File: config.mk
export PLATFORM = ihp-sg13g2
export DESIGN_NAME = sw_debounce
export DESIGN_NICKNAME = d
export VERILOG_FILES = /design/src/rtl/sw_debounce.sv
export SDC_FILE = /design/constraint.sdc
export NUM_CORES = 1
export LEC_CHECK = 0
export BUFFER_PORTS_ARGS = -buffer_cell sg13g2_buf_1
export CORE_ASPECT_RATIO = 1.25
export CORE_MARGIN = 24
export CORE_UTILIZATION = 55
export CTS_CLUSTER_SIZE = 8
export DETAILED_ROUTE_END_ITERATION = 6
export PLACE_DENSITY = 0.75
export SLEW_MARGIN = 20
export SYNTH_ARGS = -nofsm -noshare
export SYNTH_HDL_FRONTEND = slang
export SYNTH_SLANG_ARGS = --single-unit
export TNS_END_PERCENT = 20
File: constraint.sdc
create_clock -name clk_clk -period 1.8 [get_ports clk_clk]
set_clock_uncertainty 0.1 [all_clocks]
set_input_delay 0.18 -clock clk_clk [delete_from_list [all_inputs] [get_ports clk_clk]]
set_output_delay 0.18 -clock clk_clk [all_outputs]
set_load 0.03 [all_outputs]
File: src/rtl/sw_debounce.sv
// sw_debounce: per-channel switch debouncer with optional change interrupt.
//   clk_clk      system clock
//   reset_reset  synchronous active-high reset
//   sw_raw       asynchronous, bouncing switch levels (N bits)
//   sw_stable    debounced levels (registered)
//   sw_change    one-cycle pulse per bit when sw_stable changes (registered)
//   irq_clear    clears the sticky change events
//   sw_irq       level interrupt request (registered)
// Optional feature macro: SW_CHANGE_IRQ_EN builds the sticky event register
// and drives sw_irq; without it sw_irq is tied low and irq_clear is ignored.
module sw_debounce #(
  parameter int unsigned N               = 4,
  parameter int unsigned DEBOUNCE_CYCLES = 500000
) (
  input  logic         clk_clk,
  input  logic         reset_reset,
  input  logic [N-1:0] sw_raw,
  output logic [N-1:0] sw_stable,
  output logic [N-1:0] sw_change,
  input  logic         irq_clear,
  output logic         sw_irq
);

  localparam int unsigned      CNT_W    = $clog2(DEBOUNCE_CYCLES);
  localparam logic [CNT_W-1:0] CNT_LAST = CNT_W'(DEBOUNCE_CYCLES - 1);

  typedef enum logic {
    IDLE    = 1'b0,
    PENDING = 1'b1
  } state_e;

  logic [N-1:0]     sync1_q, sync2_q;
  state_e           state_q [N];
  state_e           state_d [N];
  logic [CNT_W-1:0] cnt_q   [N];
  logic [CNT_W-1:0] cnt_d   [N];
  logic [N-1:0]     stable_q, stable_d;
  logic [N-1:0]     change_q, change_d;

  // Per-channel debounce FSM; a mismatch must persist DEBOUNCE_CYCLES cycles.
  always_comb begin
    stable_d = stable_q;
    change_d = '0;
    for (int i = 0; i < N; i++) begin
      state_d[i] = IDLE;
      cnt_d[i]   = '0;
      case (state_q[i])
        IDLE: begin
          if (sync2_q[i] != stable_q[i]) begin
            state_d[i] = PENDING;
            cnt_d[i]   = CNT_W'(1);
          end
        end
        PENDING: begin
          // Mismatch gone: fall back to IDLE with cnt 0 (the defaults).
          if (sync2_q[i] != stable_q[i]) begin
            if (cnt_q[i] == CNT_LAST) begin
              stable_d[i] = sync2_q[i];
              change_d[i] = 1'b1;
            end else begin
              state_d[i] = PENDING;
              cnt_d[i]   = cnt_q[i] + CNT_W'(1);
            end
          end
        end
        default: begin
          state_d[i] = IDLE;
        end
      endcase
    end
  end

  always_ff @(posedge clk_clk) begin
    if (reset_reset) begin
      sync1_q  <= '0;
      sync2_q  <= '0;
      stable_q <= '0;
      change_q <= '0;
      for (int i = 0; i < N; i++) begin
        state_q[i] <= IDLE;
        cnt_q[i]   <= '0;
      end
    end else begin
      sync1_q  <= sw_raw;
      sync2_q  <= sync1_q;
      stable_q <= stable_d;
      change_q <= change_d;
      for (int i = 0; i < N; i++) begin
        state_q[i] <= state_d[i];
        cnt_q[i]   <= cnt_d[i];
      end
    end
  end

  assign sw_stable = stable_q;
  assign sw_change = change_q;

`ifdef SW_CHANGE_IRQ_EN
  logic [N-1:0] sw_event_q, sw_event_d;
  logic         irq_q;

  // Sets win over clear; setting on both the upcoming and the visible pulse
  // keeps an event that coincides with irq_clear in either cycle.
  always_comb begin
    sw_event_d = (sw_event_q & ~{N{irq_clear}}) | change_d | change_q;
  end

  always_ff @(posedge clk_clk) begin
    if (reset_reset) begin
      sw_event_q <= '0;
      irq_q      <= 1'b0;
    end else begin
      sw_event_q <= sw_event_d;
      irq_q      <= |sw_event_q;
    end
  end

  assign sw_irq = irq_q;
`else
  logic unused_irq_clear;
  assign unused_irq_clear = irq_clear;
  assign sw_irq           = 1'b0;
`endif

endmodule
### Word-level counts from Yosys, hierarchy flattened

Memories as Yosys holds them, arrays and structs flattened.
Cells that the tools add are included.

* input port bits: 7
* memories: 2
* word-level logic and storage cells: 95
* bits in writable memories: 80
* flip-flop bits (word level): 16

Memory list
* cnt_q: words 4, width 19, read ports 4, clocked after memory_dff 0, wr ports 4, line 35 `logic [CNT_W-1:0] cnt_q [N];`
* state_q: words 4, width 1, read ports 4, clocked after memory_dff 0, wr ports 4, line 33 `state_e state_q [N];`

* muxes and demuxes: 47
* bitwise gates (word level): 16
* equality and inequality tests: 8
* reductions and logical operators: 8
* $add $sub $neg: 4

Operators with widths (number)
* 19-bit 2-to-1 mux: 12
* 19-bit one-hot mux with 2 select lines: 4
* 19-bit by 1-bit adder with 19-bit output (second input constant): 4
* 19-bit equality test (second input constant): 4
* 1-bit 2-to-1 mux: 27
* 3-bit AND reduction: 4
* 3-bit OR reduction: 4
* 1-bit NOT: 8
* 1-bit OR: 8
* 1-bit one-hot mux with 2 select lines: 4
* 1-bit != test: 4

### Longest topological paths before layout

Gate-level depths: netlist (run 1).
An unclocked memory read counts as a cell.

* depth in word-level cells: 6
* gate-level depth with buffers: 8
* gate-level depth less buffers: 4

### Worst setup path after synthesis (run 1)

No wires, ideal clock.

* kind: register -> register
* start: mem cnt_q[0][0] in the netlist's numbering
* end: mem cnt_q[0][15] in the netlist's numbering
* path buffers: 4
* data required time: 1.581 ns
* path slack: 0.559 ns
* arrival time: 1.021 ns
* setup time: 0.119 ns
* clock period less this slack: 1.241 ns
* cell stages (with the launch flop): 9
* path through: dfrbpq_1 buf_8 nand4_1 buf_4 or4_1 o21ai_1 buf_8 buf_16 nor2_2

RTL lines (line)
* from (decl): 35

==> flow_summary.ini, run 1 <==
[die]
rows = 37
n_tap_cell = 0
ioPinCount = 16
dieArea_mm2 = 0.0311
dieHeight_um = 191
core_mm2 = 0.0160
die_w_um = 163
initial_core_util = 0.565

[placement]
place_ws_ns = 0.277
postPlaceCellArea_mm2 = 0.00959
port_buffers = 13
dp_hpwl_um = 8970
gp_congestion = 0.475

[clock_network]
htreeDepth = 4
postCtsSetupRepairBufs = 0
cts_resized = 0
numClockSinks = 96
clock_latency_ns = 0.30
cts_tree = built
cts_buffers = 17
postCtsHoldBufs = 4
clk_pin_slew_ns = 0.03
cts_buffer_depth = 2
ctsRootBufferMaster = buf_8

[logic_synthesis]
synth_flop_cell = dfrbpq_1
yosysWarningCount = 1
ys_ff_latch = 96
synth_compound_area_frac = 0.0559
synthTopCellsByArea = dfrbpq_1, xnor2_1, nor3_1
synth_comb_area_leader = simple AND/OR/NAND/NOR gates
syn_inst = 498
yosysTopAreaCell = dfrbpq_1
yosysTopAreaCellShare = 0.521
ys_seq_area_frac = 0.521
yosys.area_share.simple = 0.263
yosys.area_share.xor_xnor = 0.0885
synth_mux_area_frac = 0.0101
synth.distinct_cells = 34
syn_avg_cell_area_um2 = 18.1
synth_area_mm2 = 0.00902

[grt]
antenna_found_initial = 0
grt_util_all_layers = 0.0563
overflow = 0
grt_max_degree = 17
grt_first_pass_wirelength_um = 20800
grt_pass1_vias = 3601

[setup_path]
r2r_cells = 5
crit_family = simple AND/OR/NAND/NOR gates
cp-start-kind = flip-flop
reg2reg_slack_ns = 0.26
cpPeakStageDelay_ns = 0.32
crit_path_max_fanout = 7
path_buf_inv = 1
cp_cell_sequence = nand4_1 > or4_1 > o21ai_1 > buf_2 > nor2_2
critPathKind = reg -> reg
r2r-end = cnt_q[0][12]
worstReg2RegStart = cnt_q[0][2]
worstPathArrival_ns = 1.61
crit_path_end_kind = flip-flop
cpMaxStageDelayCell = o21ai_1
cp.required_ns = 1.87

[detailed_routing]
wire_per_inst_um = 19.6
detail-route-antenna-nets = 0
via_per_inst = 5.83
first_iter_violations = 180
routed_wirelength_um = 12100
drc = 0
drt_pass1_iterations = 4
vias = 3595

[pwr]
power_frac_seq = 0.594
p_sw_frac = 0.131
pwr_density_cell_mw_per_mm2 = 470
power.internal_mw = 4.25
clock_power_share = 0.395
p_leak_nw = 404
pwr-share-comb = 0.010
ir_drop_mv = 6.11
p_sw_uw = 643

[sta]
slew_violations = 0
setup_violations = 0
finalHoldViolCount = 0
finalWorstPathRequiredPeriod_ns = 1.54
worstMarginPinSlew_ns = 0.400
slew-limit-headroom = 0.841
hold_slack_ns = 0.124
grt_setup_unrepaired = no
fin_crit_sh = 0.858
fin_setup_tns_ns = 0
drv_fanout = 1
setup_ws_ns = 0.255
fmax_mhz = 647

[cells_and_area]
design_area_mm2 = 0.0104
nets = 626
syn2layout_area_growth_pct = 15.2
diodes = 0
layout-drive-gt1-share = 0.0551
post-route-util = 0.651

[hold_path]
holdPathStages = 3
holdCritStartpoint = reset_reset
min_to = sw_stable[2]
hp-class = in -> reg

[run_status]
status = finished with violations
violations = fanout limit

[flow_run]
maxCapViolations = 0
-- worst reg2reg max path: stages, from the launching register on --
cell,delay [ns]
dfrbpq_1,0.22
nand4_1,0.20
or4_1,0.28
o21ai_1,0.32
buf_2,0.24
nor2_2,0.06
-- metrics by stage --
step	instances	power (mW)
2_1_floorplan	593	2.97
3_3_place_gp	596	2.97
6_report	617	4.89
3_5_place_dp	596	2.97
4_1_cts	617	4.93
5_1_grt	617	5.02
-- cell usage after synthesis, drive strengths merged (10+ instances only) --
cell type / number
buf: 38
o21ai: 16
nand3: 30
nand2: 17
dfrbpq: 96
or2: 11
nor2: 32
and4: 10
or3: 13
xnor2: 30
nor3: 42
nand4: 19
xor2: 25
nor2b: 21
a21oi: 10
inv: 20
nor4: 18
a221oi: 15
-- power by group through the flow --
stage               logic (mW)  clock network, mW  registers [mW]
floorplan               0.0392                  0            2.93
global placement        0.0416                  0            2.93
detailed placement      0.0420                  0            2.93
finish                  0.0506               1.93            2.91
global route            0.0578               2.05            2.90
CTS                     0.0472               1.97            2.91
-- cells in the final DEF, fill, tap and decap left out, drive strengths merged --
cell,count
a21oi,10
dlygate4sd3,4
inv,20
xor2,25
a221oi,15
a21o,4
o21ai,16
and3,6
or4,5
nand3,30
nor2,32
and4,10
buf,58
nand3b,3
nand2,17
nor2b,21
mux2,5
or2,11
dfrbpq,96
nor3,42
nor4,18
and2,8
nand2b,2
or3,13
tielo,1
xnor2,30
tiehi,96
nand4,19
-- layout make-up --
class / instances / area [um^2]
inverters: 20 / 109
fillers: 750 / 5580
multi-input cells: 342 / 3770
flip-flops and latches: 96 / 4700
clock buffers: 17 / 749
tie cells: 97 / 704
repair buffers: 45 / 365
-- kinds of logic after synthesis --
group                  Yosys count
AO/OA/AOI/OAI                   45
buffers and inverters           58
AND/OR/NAND/NOR                237
other                            2
XOR/XNOR                        55
multiplexers                     5
flip-flops                      96
-- how the worst max path moves through the flow --
stage                start            to  slack, ns  cells past startpoint
4_1_cts        cnt_q[0][2]  cnt_q[0][12]       0.26                      5
3_3_place_gp   cnt_q[0][9]  cnt_q[0][11]       0.29                      5
3_5_place_dp   cnt_q[0][1]  cnt_q[0][12]       0.28                      5
2_1_floorplan  cnt_q[0][0]  cnt_q[0][15]       0.56                      8
6_report       cnt_q[0][2]  cnt_q[0][12]       0.26                      5
5_1_grt        cnt_q[0][0]  cnt_q[0][12]       0.12                      5
-- routing by layer --
layer	vias to the layer above	wire, um	GRT usage
Metal1	1968	-	-
Metal2	1541	7020	0.156
Metal3	86	4700	0.0777
Metal4	0	395	0
Metal5	-	0	0
-- state kept, by name, summed over array words and instances, names as in the netlist --
| signal | count |
|---|---|
| cnt_q | 76 |
| sync1_q | 4 |
| sync2_q | 4 |
| state_q | 4 |
| sw_stable | 4 |
| sw_change | 4 |
Power figures use the tool's default switching activity.
==> run 2, diff against run 1 <==
- CORE_UTILIZATION: 55 -> 61
- PLACE_DENSITY: 0.75 -> 0.82
==> flow_summary.ini, run 2 (same netlist as run 1, synthesis figures left out) <==
[cells_and_area]
layout-drive-gt1-share = 0.0554
top_register = cnt_q
largest_register_ffs = 76
diodes = 0
nets = 623
final_cell_mix = dfrbpq_1, tiehi, nor3_1
post-route-util = 0.699
syn2layout_area_growth_pct = 11.2
fill_cells = 650

[sta]
grt_setup_unrepaired = no
setup_violations = 0
finalWorstPathRequiredPeriod_ns = 1.53
worstMarginPinSlew_ns = 0.401
finalHoldViolCount = 0
fin_crit_sh = 0.853
fin_setup_tns_ns = 0
slew-limit-headroom = 0.840
slew_violations = 0
fmax_mhz = 652
drv_fanout = 1

[setup_path]
cpMaxStageDelayCell = nand4_1
crit_family = simple AND/OR/NAND/NOR gates
critPathKind = reg -> reg
worstReg2RegStart = cnt_q[3][0]
crit_path_end_kind = flip-flop
crit_path_max_fanout = 7
cp-start-kind = flip-flop
path_buf_inv = 1
reg2reg_slack_ns = 0.27
cp_cell_sequence = and4_1 > nand4_1 > buf_1 > or3_1 > a221oi_1
cp.required_ns = 1.90
worstPathArrival_ns = 1.63
r2r_cells = 5
cpPeakStageDelay_ns = 0.34
r2r-end = cnt_q[3][16]

[clock_network]
cts_resized = 0
numClockSinks = 96
postCtsHoldBufs = 4
ctsRootBufferMaster = buf_4
clk_pin_slew_ns = 0.03
cts_buffer_depth = 2
postCtsSetupRepairBufs = 0
cts_buffers = 17
clock_latency_ns = 0.33
htreeDepth = 4
cts_tree = built

[detailed_routing]
routed_wirelength_um = 12200
route.metal3.wl_um = 4680
vias = 3636
detail-route-antenna-nets = 0
drt_pass1_iterations = 5
first_iter_violations = 247
wire_per_inst_um = 19.9
via_per_inst = 5.92
metal4_length_um = 375
wl_metal2_um = 7160
drc = 0
top_layer_used = Metal4

[hold_path]
min_to = sw_stable[2]
holdCritStartpoint = reset_reset
holdPathStages = 3
hp-class = in -> reg

[die]
rows = 35
die_w_um = 157
dieArea_mm2 = 0.0288
ioPinCount = 16
core_mm2 = 0.0144
dieHeight_um = 184
initial_core_util = 0.629
n_tap_cell = 0

[grt]
antenna_found_initial = 0
grt_max_degree = 17
grt_first_pass_wirelength_um = 20800
overflow = 0
grt_pass1_vias = 3594
grt_util_all_layers = 0.0611

[pwr]
ir_drop_mv = 7.69
pwr_density_cell_mw_per_mm2 = 408
p_leak_nw = 315

[placement]
port_buffers = 13
dp_hpwl_um = 9130
gp_congestion = 0.468

[run_status]
status = finished with violations
violations = fanout limit

[flow_run]
maxCapViolations = 0
==> run 2: cell count changes in the layout (fill, tap and decap cells not counted) <==
| cell | delta |
|---|---|
| buf_16 | -16 |
| buf_8 | +16 |
| buf_1 | -3 |
| buf_2 | -1 |
| buf_4 | +1 |
==> run 2: final cells by class <==
cell class / count / area (um^2) / share of cell area
Sequential cell: 96 / 4700 / 0.469
Multi-Input combinational cell: 342 / 3770 / 0.376
Tie cell: 97 / 704 / 0.0702
Clock buffer: 17 / 392 / 0.0391
Timing Repair Buffer: 42 / 357 / 0.0356
Inverter: 20 / 109 / 0.0108
==> run 2: per-layer routing <==
layer,track usage,vias up
Metal5,0,-
Metal4,0,0
Metal3,0.0861,84
Metal2,0.167,1584
Metal1,-,1968
==> run 2: worst register-to-register path: cells and delay by family (launching register included) <==
family,cells,stage delay (ns)
flip-flops,1,0.23
AND/OR/NAND/NOR,3,0.75
AO/OA/AOI/OAI,1,0.12
buffers and inverters,1,0.20
==> run 2: how the worst max path moves through the flow <==
stage                            start           end  cells after the start
after floorplan            cnt_q[0][0]  cnt_q[0][15]                      8
after global placement     cnt_q[3][0]  cnt_q[3][15]                      5
after detailed placement   cnt_q[3][0]  cnt_q[3][16]                      5
after CTS                  cnt_q[3][0]  cnt_q[3][16]                      5
after global routing      cnt_q[0][10]   cnt_q[0][5]                      5
final                      cnt_q[3][0]  cnt_q[3][16]                      5
==> run 2: per-stage QoR <==
stage | area (um^2) | total power [mW] | cells | hold WS (ns) | setup WS (ns)
5_1_grt | 10000 | 4.21 | 614 | 0.0763 | 0.109
2_1_floorplan | 9710 | 2.97 | 593 | 0.146 | 0.559
3_5_place_dp | 9580 | 2.97 | 593 | 0.151 | 0.256
3_3_place_gp | 9580 | 2.97 | 593 | 0.149 | 0.345
4_1_cts | 10000 | 4.13 | 614 | 0.0715 | 0.260
6_report | 10000 | 4.10 | 614 | 0.0819 | 0.265
==> run 2: where the power goes <==
| group | switching (mW) | total [mW] | internal (mW) |
|---|---|---|---|
| logic | 0.0360 | 0.0516 | 0.0155 |
| registers | 0.00462 | 2.90 | 2.90 |
| clock network | 0.475 | 1.15 | 0.670 |
| total | 0.516 | 4.10 | 3.58 |
==> run 3, diff against run 2 <==
- CORE_MARGIN: 24 -> unset
==> flow_summary.ini, run 3 (same netlist as run 1, synthesis figures left out) <==
[run_status]
status = finished with violations
violations = fanout limit

[setup_path]
crit_path_max_fanout = 6
cp-start-kind = flip-flop
r2r_cells = 5
crit_path_end_kind = flip-flop
critPathKind = reg -> reg
worstPathArrival_ns = 1.57
cp.required_ns = 1.92

[cells_and_area]
final_cell_mix = dfrbpq_1, tiehi, nor3_1
design_area_mm2 = 0.0100
syn2layout_area_growth_pct = 11.2
diodes = 0
fill_cells = 662
nets = 623
stdcell_count = 614
multi_input_area_mm2 = 0.00377
post-route-util = 0.699
largest_register_ffs = 76
seq_area_mm2 = 0.00470
top_register = cnt_q
layout-drive-gt1-share = 0.0554

[grt]
grt_util_all_layers = 0.0738
grtUsagemetal3 = 0.103
grt_max_degree = 17
busiest_layer = Metal2
grt_first_pass_wirelength_um = 21200
overflow = 0
use_metal2 = 0.201
grt_pass1_vias = 3656
global_route.usage.metal4 = 0.000556
antenna_found_initial = 0

[placement]
dp_hpwl_um = 8870
postPlaceCellArea_mm2 = 0.00958
dpl.cell_count = 593
gp_congestion = 0.477
port_buffers = 13

[die]
core_mm2 = 0.0144
n_tap_cell = 0
die_w_um = 144
dieArea_mm2 = 0.0246
rows = 35
ioPinCount = 16
dieHeight_um = 171
initial_core_util = 0.629

[pwr]
power.internal_mw = 3.58
pwr-share-comb = 0.012
p_sw_uw = 534
ir_drop_mv = 3.93
p_sw_frac = 0.130
clock_power_share = 0.283
pwr_density_cell_mw_per_mm2 = 410
power_frac_seq = 0.705
p_leak_nw = 310

[clock_network]
htreeDepth = 4
numClockSinks = 96
cts_buffers = 17
clk_pin_slew_ns = 0.04
clock_latency_ns = 0.34
cts_tree = built
ctsRootBufferMaster = buf_4
cts_buffer_depth = 2
cts_resized = 0

[sta]
fin_crit_sh = 0.806
fmax_mhz = 689
hold_slack_ns = 0.0620
fin_setup_tns_ns = 0
drv_fanout = 1
grt_setup_unrepaired = no
slew-limit-headroom = 0.826
worstMarginPinSlew_ns = 0.436
slew_violations = 0
finalWorstPathRequiredPeriod_ns = 1.45
setup_violations = 0
finalHoldViolCount = 0

[flow_run]
maxCapViolations = 0

[detailed_routing]
wire_per_inst_um = 19.7
drc = 0
detail-route-antenna-nets = 0
drt_pass1_iterations = 4
first_iter_violations = 220
via_per_inst = 5.96
vias = 3660
routed_wirelength_um = 12100

[hold_path]
hp-class = in -> reg
holdPathStages = 3
-- run 3: cell counts in the layout (fill, tap and decap cells not counted) --
No cell type changed its count.
-- run 3: power by group through the flow --
stage | registers (mW) | logic [mW] | clock network [mW]
6_report | 2.90 | 0.0508 | 1.16
5_1_grt | 2.90 | 0.0594 | 1.28
4_1_cts | 2.90 | 0.0473 | 1.20
3_5_place_dp | 2.93 | 0.0421 | 0
3_3_place_gp | 2.93 | 0.0416 | 0
2_1_floorplan | 2.93 | 0.0392 | 0
-- run 3: worst paths after layout --
kind / startpoint / end / slack (ns)
min: reset_reset / sw_stable[2] / 0.06
min reg2reg: sync1_q[1] / sync2_q[1] / 0.16
max reg2reg: cnt_q[0][10] / cnt_q[0][4] / 0.35
max: cnt_q[0][10] / cnt_q[0][4] / 0.35
-- run 3: routing by layer --
metal	wire length, um	share of wire
Metal2	6930	0.57
Metal3	4710	0.39
Metal4	449	0.037
Metal5	0	0
-- run 3: metrics by stage --
step           power (mW)  worst slack [ns]
5_1_grt              4.24             0.169
4_1_cts              4.15             0.343
3_5_place_dp         2.97             0.355
6_report             4.12             0.350
3_3_place_gp         2.97             0.370
2_1_floorplan        2.97             0.559
-- run 3: cell type report --
type | count | area share
repair buffers | 42 | 0.0356
clock buffers | 17 | 0.0391
inverters | 20 | 0.0108
flip-flops and latches | 96 | 0.469
tie cells | 97 | 0.0702
multi-input cells | 342 | 0.376
-- run 3: critical path, stage by stage, from the launching register on --
cell	delay (ns)
dfrbpq_1	0.22
nor4_1	0.17
nand4_1	0.24
o21ai_1	0.33
buf_1	0.21
nor2_1	0.06
-- run 3: repair_timing --
item | CTS | global route
endpoints found under the hold margin | 4 | 0
setup buffers | 0 | 0
hold buffers | 4 | 0
endpoints found under the setup margin | 0 | 0
